The PDK used here is IHP SG13G2 with a modified .lib file: the timing, capacitance and power values were changed, while the .lef, .gds and wire RC files are unchanged. All results below are for the modified .lib, and differ from what the original PDK gives.

`src/rtl/ex_stage.sv`:
```
// rtl/ex_stage.sv - execute stage: 8-bit ALU, EX/MEM register, optional shift-add MUL (macro EX_MUL_EN)
module ex_stage (
  input  logic        clk,
  input  logic        rst,
  input  logic        regwrite_idex_input,
  input  logic        mem_read_idex_input,
  input  logic        mem_write_idex_input,
  input  logic        mem_to_reg_idex_input,
  input  logic        alu_src_idex_input,
  input  logic [7:0]  read_data_1_idex_input,
  input  logic [7:0]  read_data_2_idex_input,
  input  logic [15:0] instruction_idex_input,
  output logic        regwrite_exmem_output,
  output logic        mem_read_exmem_output,
  output logic        mem_write_exmem_output,
  output logic        mem_to_reg_exmem_output,
  output logic [7:0]  alu_result_exmem_output,
  output logic [7:0]  write_data_exmem_output,
  output logic [2:0]  rd_exmem_output,
  output logic        stall_ex_output
);

  localparam logic [3:0] OP_ADD = 4'h0;
  localparam logic [3:0] OP_SUB = 4'h1;
  localparam logic [3:0] OP_AND = 4'h2;
  localparam logic [3:0] OP_OR  = 4'h3;
  localparam logic [3:0] OP_XOR = 4'h4;
  localparam logic [3:0] OP_SLL = 4'h5;
  localparam logic [3:0] OP_SRL = 4'h6;
  localparam logic [3:0] OP_SLT = 4'h7;
  localparam logic [3:0] OP_MUL = 4'h8;
  localparam logic [3:0] OP_LW  = 4'h9;
  localparam logic [3:0] OP_SW  = 4'hA;

  logic [3:0] w_opcode;
  logic [2:0] w_rd;
  logic [7:0] w_imm_sext;
  logic [7:0] w_operand_a;
  logic [7:0] w_operand_b;
  logic [7:0] w_alu_result;
  logic       w_is_nop;
  logic [3:0] w_ctrl_in;
  logic       w_unused_rs_fields;

  // Values the MUL path hands to the EX/MEM register in its DONE cycle.
  logic       w_stall;
  logic       w_mul_done;
  logic [7:0] w_mul_result;
  logic [7:0] w_mul_wdata;
  logic [2:0] w_mul_rd;
  logic [3:0] w_mul_ctrl;

  assign w_opcode    = instruction_idex_input[15:12];
  assign w_rd        = instruction_idex_input[11:9];
  assign w_imm_sext  = {{2{instruction_idex_input[5]}}, instruction_idex_input[5:0]};
  assign w_operand_a = read_data_1_idex_input;
  assign w_operand_b = alu_src_idex_input ? w_imm_sext : read_data_2_idex_input;
  assign w_ctrl_in   = {regwrite_idex_input, mem_read_idex_input,
                        mem_write_idex_input, mem_to_reg_idex_input};
  // Operands arrive already read, so the rs1 field is not needed here.
  assign w_unused_rs_fields = ^instruction_idex_input[8:6];

  // Opcode 8 never reaches the single-cycle path as a real op: with the
  // multiplier it is intercepted by the stall, without it it is a NOP.
  assign w_is_nop = (w_opcode >= 4'hB) || (w_opcode == OP_MUL);

  // Single-cycle ALU; memory ops always address with rs1 + imm regardless of alu_src.
  always_comb begin
    w_alu_result = 8'h00;
    case (w_opcode)
      OP_ADD:  w_alu_result = w_operand_a + w_operand_b;
      OP_SUB:  w_alu_result = w_operand_a - w_operand_b;
      OP_AND:  w_alu_result = w_operand_a & w_operand_b;
      OP_OR:   w_alu_result = w_operand_a | w_operand_b;
      OP_XOR:  w_alu_result = w_operand_a ^ w_operand_b;
      OP_SLL:  w_alu_result = w_operand_a << w_operand_b[2:0];
      OP_SRL:  w_alu_result = w_operand_a >> w_operand_b[2:0];
      OP_SLT:  w_alu_result = ($signed(w_operand_a) < $signed(w_operand_b)) ? 8'd1 : 8'd0;
      OP_LW:   w_alu_result = w_operand_a + w_imm_sext;
      OP_SW:   w_alu_result = w_operand_a + w_imm_sext;
      default: w_alu_result = 8'h00;
    endcase
  end

`ifdef EX_MUL_EN
  typedef enum logic [1:0] {
    S_IDLE = 2'd0,
    S_BUSY = 2'd1,
    S_DONE = 2'd2
  } mul_state_t;

  mul_state_t r_state;
  mul_state_t w_state_next;
  logic       w_mul_start;
  logic [2:0] r_cnt;
  logic [7:0] r_acc;
  logic [7:0] r_mcand;
  logic [7:0] r_mplier;
  logic [7:0] r_wdata_hold;
  logic [2:0] r_rd_hold;
  logic [3:0] r_ctrl_hold;

  // MUL state register.
  always_ff @(posedge clk or negedge rst) begin
    if (!rst) begin
      r_state <= S_IDLE;
    end else begin
      r_state <= w_state_next;
    end
  end

  // MUL next state and stall; DONE always returns to IDLE so a held MUL cannot retrigger.
  always_comb begin
    w_state_next = r_state;
    w_stall      = 1'b0;
    w_mul_start  = 1'b0;
    w_mul_done   = 1'b0;
    case (r_state)
      S_IDLE: begin
        if (w_opcode == OP_MUL) begin
          w_stall      = 1'b1;
          w_mul_start  = 1'b1;
          w_state_next = S_BUSY;
        end
      end
      S_BUSY: begin
        w_stall = 1'b1;
        if (r_cnt == 3'd7) begin
          w_state_next = S_DONE;
        end
      end
      S_DONE: begin
        w_mul_done   = 1'b1;
        w_state_next = S_IDLE;
      end
      default: begin
        w_state_next = S_IDLE;
      end
    endcase
  end

  // Shift-add datapath: operands and MUL controls are captured once at start so
  // input activity during BUSY cannot disturb the product.
  always_ff @(posedge clk or negedge rst) begin
    if (!rst) begin
      r_cnt        <= 3'd0;
      r_acc        <= 8'h00;
      r_mcand      <= 8'h00;
      r_mplier     <= 8'h00;
      r_wdata_hold <= 8'h00;
      r_rd_hold    <= 3'd0;
      r_ctrl_hold  <= 4'h0;
    end else if (w_mul_start) begin
      r_cnt        <= 3'd0;
      r_acc        <= 8'h00;
      r_mcand      <= w_operand_a;
      r_mplier     <= w_operand_b;
      r_wdata_hold <= read_data_2_idex_input;
      r_rd_hold    <= w_rd;
      r_ctrl_hold  <= w_ctrl_in;
    end else if (r_state == S_BUSY) begin
      r_acc    <= r_acc + (r_mplier[0] ? r_mcand : 8'h00);
      r_mcand  <= {r_mcand[6:0], 1'b0};
      r_mplier <= {1'b0, r_mplier[7:1]};
      r_cnt    <= r_cnt + 3'd1;
    end
  end

  assign w_mul_result = r_acc;
  assign w_mul_wdata  = r_wdata_hold;
  assign w_mul_rd     = r_rd_hold;
  assign w_mul_ctrl   = r_ctrl_hold;
`else
  assign w_stall      = 1'b0;
  assign w_mul_done   = 1'b0;
  assign w_mul_result = 8'h00;
  assign w_mul_wdata  = 8'h00;
  assign w_mul_rd     = 3'd0;
  assign w_mul_ctrl   = 4'h0;
`endif

  assign stall_ex_output = w_stall;

  // EX/MEM register: bubble while stalled, MUL product in DONE, else the ALU result.
  always_ff @(posedge clk or negedge rst) begin
    if (!rst) begin
      regwrite_exmem_output   <= 1'b0;
      mem_read_exmem_output   <= 1'b0;
      mem_write_exmem_output  <= 1'b0;
      mem_to_reg_exmem_output <= 1'b0;
      alu_result_exmem_output <= 8'h00;
      write_data_exmem_output <= 8'h00;
      rd_exmem_output         <= 3'd0;
    end else if (w_stall) begin
      regwrite_exmem_output   <= 1'b0;
      mem_read_exmem_output   <= 1'b0;
      mem_write_exmem_output  <= 1'b0;
      mem_to_reg_exmem_output <= 1'b0;
      alu_result_exmem_output <= 8'h00;
      write_data_exmem_output <= 8'h00;
      rd_exmem_output         <= 3'd0;
    end else if (w_mul_done) begin
      {regwrite_exmem_output, mem_read_exmem_output,
       mem_write_exmem_output, mem_to_reg_exmem_output} <= w_mul_ctrl;
      alu_result_exmem_output <= w_mul_result;
      write_data_exmem_output <= w_mul_wdata;
      rd_exmem_output         <= w_mul_rd;
    end else begin
      {regwrite_exmem_output, mem_read_exmem_output,
       mem_write_exmem_output, mem_to_reg_exmem_output} <= w_is_nop ? 4'h0 : w_ctrl_in;
      alu_result_exmem_output <= w_alu_result;
      write_data_exmem_output <= read_data_2_idex_input;
      rd_exmem_output         <= w_rd;
    end
  end

endmodule

```
`config.mk`:
```
export PLATFORM = ihp-sg13g2
export DESIGN_NAME = ex_stage
export DESIGN_NICKNAME = d
export VERILOG_FILES = /design/src/rtl/ex_stage.sv
export SDC_FILE = /design/constraint.sdc
export NUM_CORES = 1
export LEC_CHECK = 0
export BUFFER_PORTS_ARGS = -buffer_cell sg13g2_buf_2
export CELL_PAD_IN_SITES_DETAIL_PLACEMENT = 0
export CELL_PAD_IN_SITES_GLOBAL_PLACEMENT = 1
export CORE_AREA = 20 20 127 130
export DETAILED_ROUTE_END_ITERATION = 10
export DIE_AREA = 0 0 147 150
export LIB_FILES = /design/modified/sg13g2_stdcell_typ_1p20V_25C.lib
export PLACE_DENSITY_LB_ADDON = 0.25
export SLEW_MARGIN = 30
export SYNTH_ARGS = -nofsm -noshare
export SYNTH_HDL_FRONTEND = slang
export SYNTH_SLANG_ARGS = --single-unit
```
`constraint.sdc`:
```
create_clock -name clk -period 5.8 [get_ports clk]
set_input_delay 0.58 -clock clk [delete_from_list [all_inputs] [get_ports clk]]
set_output_delay 0.58 -clock clk [all_outputs]
set_load 0.02 [all_outputs]
```
`ihp-sg13g2_excerpts/config.mk`:
```
# From ihp-sg13g2/config.mk (excerpt)
# A value set with ?= is a default, which the design's own settings replace.
export DONT_USE_CELLS += \
sg13g2_lgcp_1 \
sg13g2_sighold \
sg13g2_slgcp_1 \
sg13g2_dfrbp_2
export IO_PLACER_V ?= Metal2
export IO_PLACER_H ?= Metal3
export CORE_MARGIN ?= 17.5
export PLACE_DENSITY ?= 0.65
export MIN_ROUTING_LAYER    ?= Metal2
export MAX_ROUTING_LAYER    ?= Metal5
```
`ihp-sg13g2_excerpts/tech.lef`:
```
# From ihp-sg13g2/lef/sg13g2_tech.lef (excerpt)
LAYER Metal2
  TYPE ROUTING ;
  DIRECTION VERTICAL ;
  PITCH 0.48 ;
  WIDTH 0.20 ;
END Metal2
LAYER Metal3
  TYPE ROUTING ;
  DIRECTION HORIZONTAL ;
  PITCH 0.42 ;
  WIDTH 0.20 ;
END Metal3
LAYER Metal4
  TYPE ROUTING ;
  DIRECTION VERTICAL ;
  PITCH 0.48 ;
  WIDTH 0.20 ;
END Metal4
LAYER Metal5
  TYPE ROUTING ;
  DIRECTION HORIZONTAL ;
  PITCH 0.42 ;
  WIDTH 0.20 ;
END Metal5
# From ihp-sg13g2/lef/sg13g2_stdcell.lef (excerpt)
SITE CoreSite
  CLASS CORE ;
  SIZE 0.48 BY 3.78 ;
END CoreSite
```
`ihp-sg13g2_excerpts/setRC.tcl`:
```
# From ihp-sg13g2/setRC.tcl (excerpt)
# kohm/um and pF/um, for estimates until the routed wires are extracted.
set_layer_rc -layer Metal2 -resistance 2.53519E-03 -capacitance 1.69121E-04
set_layer_rc -layer Metal3 -resistance 1.54329E-03 -capacitance 1.82832E-04
set_layer_rc -layer Metal4 -resistance 6.31424E-04 -capacitance 1.66454E-04
set_layer_rc -layer Metal5 -resistance 6.84051E-04 -capacitance 8.57431E-05
set_wire_rc -signal -resistance 2.07259E-03 -capacitance 1.73072E-04
set_wire_rc -clock -resistance 2.48603E-03 -capacitance 1.44812E-04
```
`ihp-sg13g2_excerpts/modified/cells.lib`:
```
/* Modified .lib (not the original IHP SG13G2 values) */
/* Excerpt of the modified library that the flow read. It holds, for a selection of cell families,
   the type with the most instances after synthesis. Some cells of the worst setup path after layout
   are included. Delay tables are given for some arcs of that path, cut to the rows and columns near
   its slews and loads. Of an arc's conditions, only those that set its delay on the path are kept.
   Further tables are examples, with their first few index points only. Other cells, attributes and
   tables are omitted. */
/* /design/modified/sg13g2_stdcell_typ_1p20V_25C.lib (modified) */
library (sg13g2_stdcell_typ_1p20V_25C) {
  delay_model : table_lookup;
  capacitive_load_unit (1,pf);
  leakage_power_unit : "1pW";
  time_unit : "1ns";
  voltage_unit : "1V";
  nom_voltage : 1.2;
  power_lut_template (POWER_7x7ds1) {
    variable_1 : input_transition_time;
    variable_2 : total_output_net_capacitance;
  }
  lu_table_template (TIMING_DELAY_7x7ds1) {
    variable_1 : input_net_transition;
    variable_2 : total_output_net_capacitance;
  }
  power_lut_template (passive_POWER_7x1ds1) {
    variable_1 : input_transition_time;
  }
  cell (sg13g2_a21oi_1) {
    area : 9.072;
    cell_leakage_power : 95.0159;
    pin (Y) {
      direction : "output";
      function : "!((A1*A2)+B1)";
      max_capacitance : 0.3;
    }
    pin (A1) {
      direction : "input";
      capacitance : 0.00244128;
    }
    pin (A2) {
      direction : "input";
      capacitance : 0.00247009;
    }
    pin (B1) {
      direction : "input";
      capacitance : 0.00233141;
    }
  }
  cell (sg13g2_a221oi_1) {
    area : 14.5152;
    pin (Y) {
      direction : "output";
      function : "!((A1*A2)+(B1*B2)+C1)";
      max_capacitance : 0.3;
      timing () {
        related_pin : "A2";
        timing_sense : negative_unate;
        timing_type : combinational;
        when : "(A1 * B1 * !B2 * !C1)";
        cell_rise (TIMING_DELAY_7x7ds1) {
          index_1 ("0.0966, 0.174, 0.3294");
          index_2 ("0.001, 0.0234");
          values ( \
            "0.211421, 0.49672", \
            "0.240619, 0.529975", \
            "0.284322, 0.590065" \
          );
        }
      }
    }
    pin (A1) {
      direction : "input";
      capacitance : 0.00240291;
    }
    pin (A2) {
      direction : "input";
      capacitance : 0.002432;
    }
    pin (B1) {
      direction : "input";
      capacitance : 0.00236887;
    }
    pin (B2) {
      direction : "input";
      capacitance : 0.00244668;
    }
    pin (C1) {
      direction : "input";
      capacitance : 0.00231328;
    }
  }
  cell (sg13g2_and2_1) {
    area : 9.072;
    cell_leakage_power : 172.013;
    pin (X) {
      direction : "output";
      function : "(A*B)";
      max_capacitance : 0.3;
      timing () {
        related_pin : "A";
        timing_sense : positive_unate;
        timing_type : combinational;
        cell_rise (TIMING_DELAY_7x7ds1) {
          index_1 ("0.0186, 0.0966");
          index_2 ("0.001, 0.0234, 0.039");
          values ( \
            "0.0643086, 0.13103, 0.173421", \
            "0.0955326, 0.163198, 0.205516" \
          );
        }
      }
    }
    pin (A) {
      direction : "input";
      capacitance : 0.00266969;
    }
    pin (B) {
      direction : "input";
      capacitance : 0.00266293;
    }
  }
  cell (sg13g2_buf_1) {
    area : 7.2576;
    cell_leakage_power : 90.4599;
    pin (X) {
      direction : "output";
      function : "A";
      max_capacitance : 0.3;
      timing () {
        related_pin : "A";
        timing_sense : positive_unate;
        timing_type : combinational;
        cell_rise (TIMING_DELAY_7x7ds1) {
          index_1 ("0.0186, 0.0966, 0.174, 0.3294");
          index_2 ("0.0234, 0.039, 0.0648");
          values ( \
            "0.205261, 0.282826, 0.410858", \
            "0.265626, 0.343317, 0.471148", \
            "0.303987, 0.381531, 0.509577", \
            "0.360813, 0.438211, 0.565679" \
          );
        }
      }
    }
    pin (A) {
      direction : "input";
      capacitance : 0.00242183;
    }
  }
  cell (sg13g2_dfrbpq_1) {
    area : 48.9888;
    cell_leakage_power : 633.04;
    pin (Q) {
      direction : "output";
      function : "IQ";
      max_capacitance : 0.3;
      timing () {
        related_pin : "CLK";
        timing_sense : non_unate;
        timing_type : rising_edge;
        cell_rise (TIMING_DELAY_7x7ds1) {
          index_1 ("0.0186, 0.0966, 0.174");
          index_2 ("0.001, 0.0234");
          values ( \
            "0.286051, 0.405447", \
            "0.354806, 0.475255", \
            "0.40178, 0.522008" \
          );
        }
      }
    }
    pin (CLK) {
      direction : "input";
      capacitance : 0.00293586;
      internal_power () {
        rise_power (passive_POWER_7x1ds1) {
          index_1 ("0.0186, 0.0966");
          values ( \
            "0.00883744, 0.0085284" \
          );
        }
      }
    }
    pin (D) {
      direction : "input";
      capacitance : 0.0015048;
    }
    pin (RESET_B) {
      direction : "input";
      capacitance : 0.00539186;
    }
    ff (IQ,IQN) {
      clear : "RESET_B'";
      clocked_on : "CLK";
      next_state : "D";
    }
  }
  cell (sg13g2_inv_1) {
    area : 5.4432;
    cell_leakage_power : 56.7029;
    pin (Y) {
      direction : "output";
      function : "!(A)";
      max_capacitance : 0.3;
      timing () {
        related_pin : "A";
        timing_sense : negative_unate;
        timing_type : combinational;
        cell_rise (TIMING_DELAY_7x7ds1) {
          index_1 ("0.0186, 0.0966, 0.174");
          index_2 ("0.001, 0.0234, 0.039");
          values ( \
            "0.0353713, 0.146023, 0.220396", \
            "0.0685134, 0.219092, 0.296428", \
            "0.08507, 0.276972, 0.363328" \
          );
        }
      }
    }
    pin (A) {
      direction : "input";
      capacitance : 0.00255203;
    }
  }
  cell (sg13g2_mux2_1) {
    area : 18.144;
    cell_leakage_power : 253.729;
    pin (X) {
      direction : "output";
      function : "(!S*A0)+(S*A1)";
      max_capacitance : 0.3;
      timing () {
        related_pin : "S";
        timing_sense : positive_unate;
        timing_type : combinational;
        when : "(!A0 * A1)";
        cell_rise (TIMING_DELAY_7x7ds1) {
          index_1 ("0.174, 0.3294");
          index_2 ("0.001, 0.0234, 0.039, 0.0648");
          values ( \
            "0.170894, 0.259614, 0.314471, 0.404313", \
            "0.214142, 0.305893, 0.36089, 0.450876" \
          );
        }
      }
      internal_power () {
        related_pin : "S";
        rise_power (POWER_7x7ds1) {
          index_1 ("0.0186, 0.0966, 0.174");
          index_2 ("0.001, 0.0234");
          values ( \
            "0.0104383, 0.010876", \
            "0.0103332, 0.0107487", \
            "0.0102974, 0.0106314" \
          );
        }
      }
    }
    pin (A0) {
      direction : "input";
      capacitance : 0.00305861;
    }
    pin (A1) {
      direction : "input";
      capacitance : 0.00317307;
    }
    pin (S) {
      direction : "input";
      capacitance : 0.00555534;
    }
  }
  cell (sg13g2_nand2_1) {
    area : 7.2576;
    cell_leakage_power : 86.9328;
    pin (Y) {
      direction : "output";
      function : "!(A*B)";
      max_capacitance : 0.3;
      timing () {
        related_pin : "B";
        timing_sense : negative_unate;
        timing_type : combinational;
        cell_fall (TIMING_DELAY_7x7ds1) {
          index_1 ("0.0966, 0.174");
          index_2 ("0.001, 0.0234");
          values ( \
            "0.074618, 0.206325", \
            "0.092464, 0.245449" \
          );
        }
      }
    }
    pin (A) {
      direction : "input";
      capacitance : 0.00222217;
    }
    pin (B) {
      direction : "input";
      capacitance : 0.00229315;
    }
  }
  cell (sg13g2_nor2_1) {
    area : 7.2576;
    cell_leakage_power : 122.727;
    pin (Y) {
      direction : "output";
      function : "!(A+B)";
      max_capacitance : 0.3;
    }
    pin (A) {
      direction : "input";
      capacitance : 0.00243254;
    }
    pin (B) {
      direction : "input";
      capacitance : 0.00233525;
    }
  }
  cell (sg13g2_nor3_1) {
    area : 9.072;
    pin (Y) {
      direction : "output";
      function : "!(A+B+C)";
      max_capacitance : 0.3;
      timing () {
        related_pin : "A";
        timing_sense : negative_unate;
        timing_type : combinational;
        cell_fall (TIMING_DELAY_7x7ds1) {
          index_1 ("0.0966, 0.174");
          index_2 ("0.001, 0.0234, 0.039");
          values ( \
            "0.082608, 0.175942, 0.226073", \
            "0.108474, 0.226499, 0.284694" \
          );
        }
      }
    }
    pin (A) {
      direction : "input";
      capacitance : 0.00240878;
    }
    pin (B) {
      direction : "input";
      capacitance : 0.00241781;
    }
    pin (C) {
      direction : "input";
      capacitance : 0.00231901;
    }
  }
  cell (sg13g2_o21ai_1) {
    area : 9.072;
    cell_leakage_power : 186.161;
    pin (Y) {
      direction : "output";
      function : "!((A1+A2)*B1)";
      max_capacitance : 0.3;
      timing () {
        related_pin : "A1";
        timing_sense : negative_unate;
        timing_type : combinational;
        cell_rise (TIMING_DELAY_7x7ds1) {
          index_1 ("0.0186, 0.0966, 0.174");
          index_2 ("0.001, 0.0234");
          values ( \
            "0.0808782, 0.270589", \
            "0.115371, 0.309799", \
            "0.1378, 0.343356" \
          );
        }
      }
      internal_power () {
        related_pin : "B1";
        rise_power (POWER_7x7ds1) {
          index_1 ("0.0186, 0.0966");
          index_2 ("0.001, 0.0234, 0.039");
          values ( \
            "0.00160531, 0.00209212, 0.00208489", \
            "0.00145993, 0.00186839, 0.00190533" \
          );
        }
      }
    }
    pin (A1) {
      direction : "input";
      capacitance : 0.00293325;
    }
    pin (A2) {
      direction : "input";
      capacitance : 0.00290632;
    }
    pin (B1) {
      direction : "input";
      capacitance : 0.00279238;
    }
  }
  cell (sg13g2_or3_1) {
    area : 12.7008;
    cell_leakage_power : 98.7576;
    pin (X) {
      direction : "output";
      function : "(A+B+C)";
      max_capacitance : 0.3;
      timing () {
        related_pin : "A";
        timing_sense : positive_unate;
        timing_type : combinational;
        cell_rise (TIMING_DELAY_7x7ds1) {
          index_1 ("0.0186, 0.0966");
          index_2 ("0.001, 0.0234");
          values ( \
            "0.0787588, 0.16128", \
            "0.128639, 0.211642" \
          );
        }
      }
    }
    pin (A) {
      direction : "input";
      capacitance : 0.00215321;
    }
    pin (B) {
      direction : "input";
      capacitance : 0.00209793;
    }
    pin (C) {
      direction : "input";
      capacitance : 0.00199456;
    }
  }
  cell (sg13g2_tielo) {
    area : 7.2576;
    cell_leakage_power : 79.2518;
    pin (L_LO) {
      direction : "output";
      function : "0";
    }
  }
  cell (sg13g2_xnor2_1) {
    area : 14.5152;
    cell_leakage_power : 231.773;
    pin (Y) {
      direction : "output";
      function : "!(A^B)";
      max_capacitance : 0.3;
      timing () {
        related_pin : "A";
        timing_sense : non_unate;
        timing_type : combinational;
        cell_rise (TIMING_DELAY_7x7ds1) {
          index_1 ("0.0186, 0.0966");
          index_2 ("0.001, 0.0234");
          values ( \
            "0.0957371, 0.32809", \
            "0.144211, 0.384706" \
          );
        }
      }
    }
    pin (A) {
      direction : "input";
      capacitance : 0.00607153;
    }
    pin (B) {
      direction : "input";
      capacitance : 0.00549537;
    }
  }
}
```
(results with the modified .lib)
== The excerpt's cells in the synthesized netlist ==
{| class="wikitable"
|+ Instances and area
! library cell !! count !! area (sq um)
|-
| o21ai_1 || 39 || 353.8
|-
| nand2_1 || 33 || 239.5
|-
| nor2_1 || 31 || 225.0
|-
| a21oi_1 || 27 || 244.9
|-
| dfrbpq_1 || 23 || 1126.7
|-
| mux2_1 || 21 || 381.0
|-
| xnor2_1 || 19 || 275.8
|-
| and2_1 || 14 || 127.0
|-
| buf_1 || 13 || 94.3
|-
| inv_1 || 13 || 70.8
|-
| a221oi_1 || 10 || 145.2
|-
| nor3_1 || 8 || 72.6
|-
| or3_1 || 3 || 38.1
|-
| tielo || 1 || 7.3
|-
| other types (18) || 82 || 1051.6
|-
| all cells || 337 || 4453.6
|}

== Slew, load and delay along the final worst setup path ==
Loads are pin plus wire capacitance. Wire resistance can move a delay away from a plain table lookup.

* Path type: input-to-reg
* Input arrival: 0.5800 ns

{| class="wikitable"
|+ Arcs
! library cell !! pins !! edges !! input wire delay (ns) !! input slew (ns) !! fanout !! load capacitance (pF) !! arc delay (ns) !! output arrival (ns)
|-
| buf_2 || A -> X || rise -> rise || 0.0000 || 0.0001 || 3 || 0.0176 || 0.1291 || 0.7091
|-
| buf_1 || A -> X || rise -> rise || 0.0001 || 0.0806 || 8 || 0.0338 || 0.3050 || 1.0142
|-
| buf_1 || A -> X || rise -> rise || 0.0006 || 0.2554 || 8 || 0.0437 || 0.4343 || 1.4490
|-
| mux2_1 || S -> X || rise -> rise || 0.0002 || 0.3270 || 4 || 0.0252 || 0.3112 || 1.7604
|-
| nand2_1 || B -> Y || rise -> fall || 0.0003 || 0.1409 || 3 || 0.0115 || 0.1521 || 1.9128
|-
| a221oi_1 || B1 -> Y || fall -> rise || 0.0001 || 0.1214 || 1 || 0.0028 || 0.2058 || 2.1188
|-
| nor3_1 || A -> Y || rise -> fall || 0.0000 || 0.1647 || 3 || 0.0141 || 0.1725 || 2.2913
|-
| a221oi_1 || A2 -> Y || fall -> rise || 0.0002 || 0.1163 || 2 || 0.0124 || 0.3649 || 2.6564
|-
| nand2_2 || A -> Y || rise -> fall || 0.0002 || 0.3115 || 3 || 0.0203 || 0.1885 || 2.8450
|-
| a221oi_1 || B2 -> Y || fall -> rise || 0.0001 || 0.1463 || 1 || 0.0027 || 0.2344 || 3.0796
|-
| a21o_1 || A1 -> X || rise -> rise || 0.0000 || 0.1587 || 1 || 0.0074 || 0.2236 || 3.3032
|}

* Arrival: 3.3033 ns
* Required time: 5.9630 ns
* Setup slack: 2.6597 ns

(results with the modified .lib)
==> metrics.yaml <==
nWellTaps: 0
antenna_found_initial: 0
drt_iter0_markers: 174
pwr-share-comb: 0.364
fp.dieW_um: 147
cts_tree: "done"
worstPathArrival_ns: 3.30
setup_viol: 0
dp_hpwl_um: 9400
drv_fanout: 0
cts_hold_buffers: 0
final_common_cell: "buf_2"
cts_buffer_depth: 2
endpoint_kind: "flip-flop"
totalWireLength_um: 11300
cts.clk_slew.worst_paths_ns: 0.08
syn_area_sq_um: 4450
synth.distinct_cells: 32
synth_top_area_cell: "dfrbpq_1"
switching_share: 0.294
powerDensity_nw_per_um2: 77.9
yosys_most_used_dff: "dfrbpq_1"
area_delta_synth_final_pct: 14.1
grt-ovfl-total: 0
rsz0062_at_grt: "false"
grt_pass1_wl_um: 17400
synth_fp_nets: 376
hold_violations: 0
htreeDepth: 2
core_area_sq_um: 11300
fin_nets: 449
start_util: 0.395
port-buffer-count: 58
layout_common_cells: "buf_2, o21ai_1, nand2_1"
drv_slew: 0
grt_max_degree: 9
critical_path_class: "in2reg"
num_vias: 2627
rows: 28
worstHoldStart: "instruction_idex_input[9]"
antenna_left: 0
dieArea_sq_um: 22100
holdCritPathClass: "in2reg"
cts.sinks: 23
drc: 0
yosysWarnings: 1
syn_avg_cell_area_sq_um: 13.2
post_cts_resized: 0
hold_path_end: "rd_exmem_output[0]"
gp_congestion: 0.509
pwr-share-clk: 0.176
cts-root-buf: "buf_4"
final_util: 0.450
min_path_cells: 1
p_seq_frac: 0.460
drive_gt1_frac: 0.166
cp_max_fo: 8
netlist.area_leader.share: 0.253
p_leak_nw: 528
finish.instance_area_sq_um: 5080
post-cts-setup-buffers: 0
min_period_ns: 3.14
placed_area_sq_um: 5000
ir_drop_mv: 0.686
die_y_um: 150
tns_ns: 0
intPower_mw: 0.279
synthTopCellsByArea: "dfrbpq_1, mux2_1, o21ai_1"
timing.hold.ws_ns: 0.346
drv_cap: 0
status: "complete, no violations"
power.total_mw: 0.396
cts_buffers: 5
worstMarginPinSlew_ns: 0.773
relSlewSlack: 0.692
final.period_utilization: 0.541
fmax_mhz: 318
worst_ep_required_time_ns: 5.96
synthCells: 337
worst_setup_path_start_kind: "input pin"
dr.pass1.iters: 4
vias_per_cell: 6.42
avgRoutedWirePerCell_um: 27.5
grt_pass1_vias: 2639
grt_usage: 0.0700
ios: 63
synth_seq_cells: 23
yosysSeqAreaShare: 0.253
p_switching_mw: 0.116
antenna-diode-count: 0
==> cells in the mapped netlist, types with 10 or more instances <==
| cell | count |
|---|---|
| a21oi_1 | 27 |
| a221oi_1 | 10 |
| a22oi_1 | 19 |
| and2_1 | 14 |
| buf_1 | 13 |
| dfrbpq_1 | 23 |
| inv_1 | 13 |
| mux2_1 | 21 |
| nand2_1 | 33 |
| nand2b_1 | 10 |
| nor2_1 | 31 |
| o21ai_1 | 39 |
| xnor2_1 | 19 |
==> critical path, stage by stage <==
cell and delay, ns:
buf_2 0.13, buf_1 0.30, buf_1 0.43, mux2_1 0.31, nand2_1 0.15, a221oi_1 0.21, nor3_1 0.17, a221oi_1 0.36
nand2_2 0.19, a221oi_1 0.23, a21o_1 0.22
==> per-layer routing <==
| metal | vias up | wire, um | GRT usage |
|---|---|---|---|
| Metal5 | - | 0 | 0 |
| Metal4 | 0 | 357 | 0 |
| Metal3 | 51 | 5000 | 0.107 |
| Metal2 | 1201 | 5900 | 0.183 |
| Metal1 | 1375 | - | - |
==> kinds of logic after synthesis <==
family | synth area share
AO/OA/AOI/OAI | 0.219
XOR/XNOR | 0.0684
buffers and inverters | 0.0558
flip-flops | 0.253
multiplexers | 0.133
other | 0.00163
AND/OR/NAND/NOR | 0.269
==> registers in the layout (all words and copies together) (netlist names) <==
| register | cells |
|---|---|
| alu_result_exmem_output | 8 |
| write_data_exmem_output | 8 |
| rd_exmem_output | 3 |
| mem_read_exmem_output | 1 |
| mem_to_reg_exmem_output | 1 |
| mem_write_exmem_output | 1 |
| regwrite_exmem_output | 1 |
==> layout make-up <==
| type | instances | area (sq um) |
|---|---|---|
| multi-input cells | 281 | 3070 |
| fillers | 748 | 6200 |
| tie cells | 1 | 7.26 |
| clock buffers | 6 | 81.6 |
| inverters | 13 | 70.8 |
| flip-flops and latches | 23 | 1130 |
| repair buffers | 85 | 722 |
==> worst max-delay path by stage <==
| stage | start | to | slack, ns |
|---|---|---|---|
| 2_1_floorplan | alu_src_idex_input | alu_result_exmem_output[0] | 3.21 |
| 6_report | alu_src_idex_input | alu_result_exmem_output[0] | 2.66 |
| 4_1_cts | alu_src_idex_input | alu_result_exmem_output[0] | 2.67 |
| 3_5_place_dp | alu_src_idex_input | alu_result_exmem_output[0] | 2.26 |
| 5_1_grt | alu_src_idex_input | alu_result_exmem_output[0] | 2.40 |
| 3_3_place_gp | instruction_idex_input[15] | alu_result_exmem_output[7] | 2.34 |
==> power groups by stage <==
stage	Clock [mW]	Combinational (mW)	Sequential (mW)
CTS	0.0716	0.144	0.182
finish	0.0697	0.144	0.182
detailed placement	0	0.144	0.185
floorplan	0	0.0893	0.194
global placement	0	0.143	0.185
global route	0.0785	0.158	0.182
==> through the flow <==
stage	setup WS (ns)	cells
global route	2.40	409
detailed placement	2.26	403
floorplan	3.21	337
CTS	2.67	409
global placement	2.34	403
finish	2.66	409
Note: power is estimated with default switching activity, not from simulation.
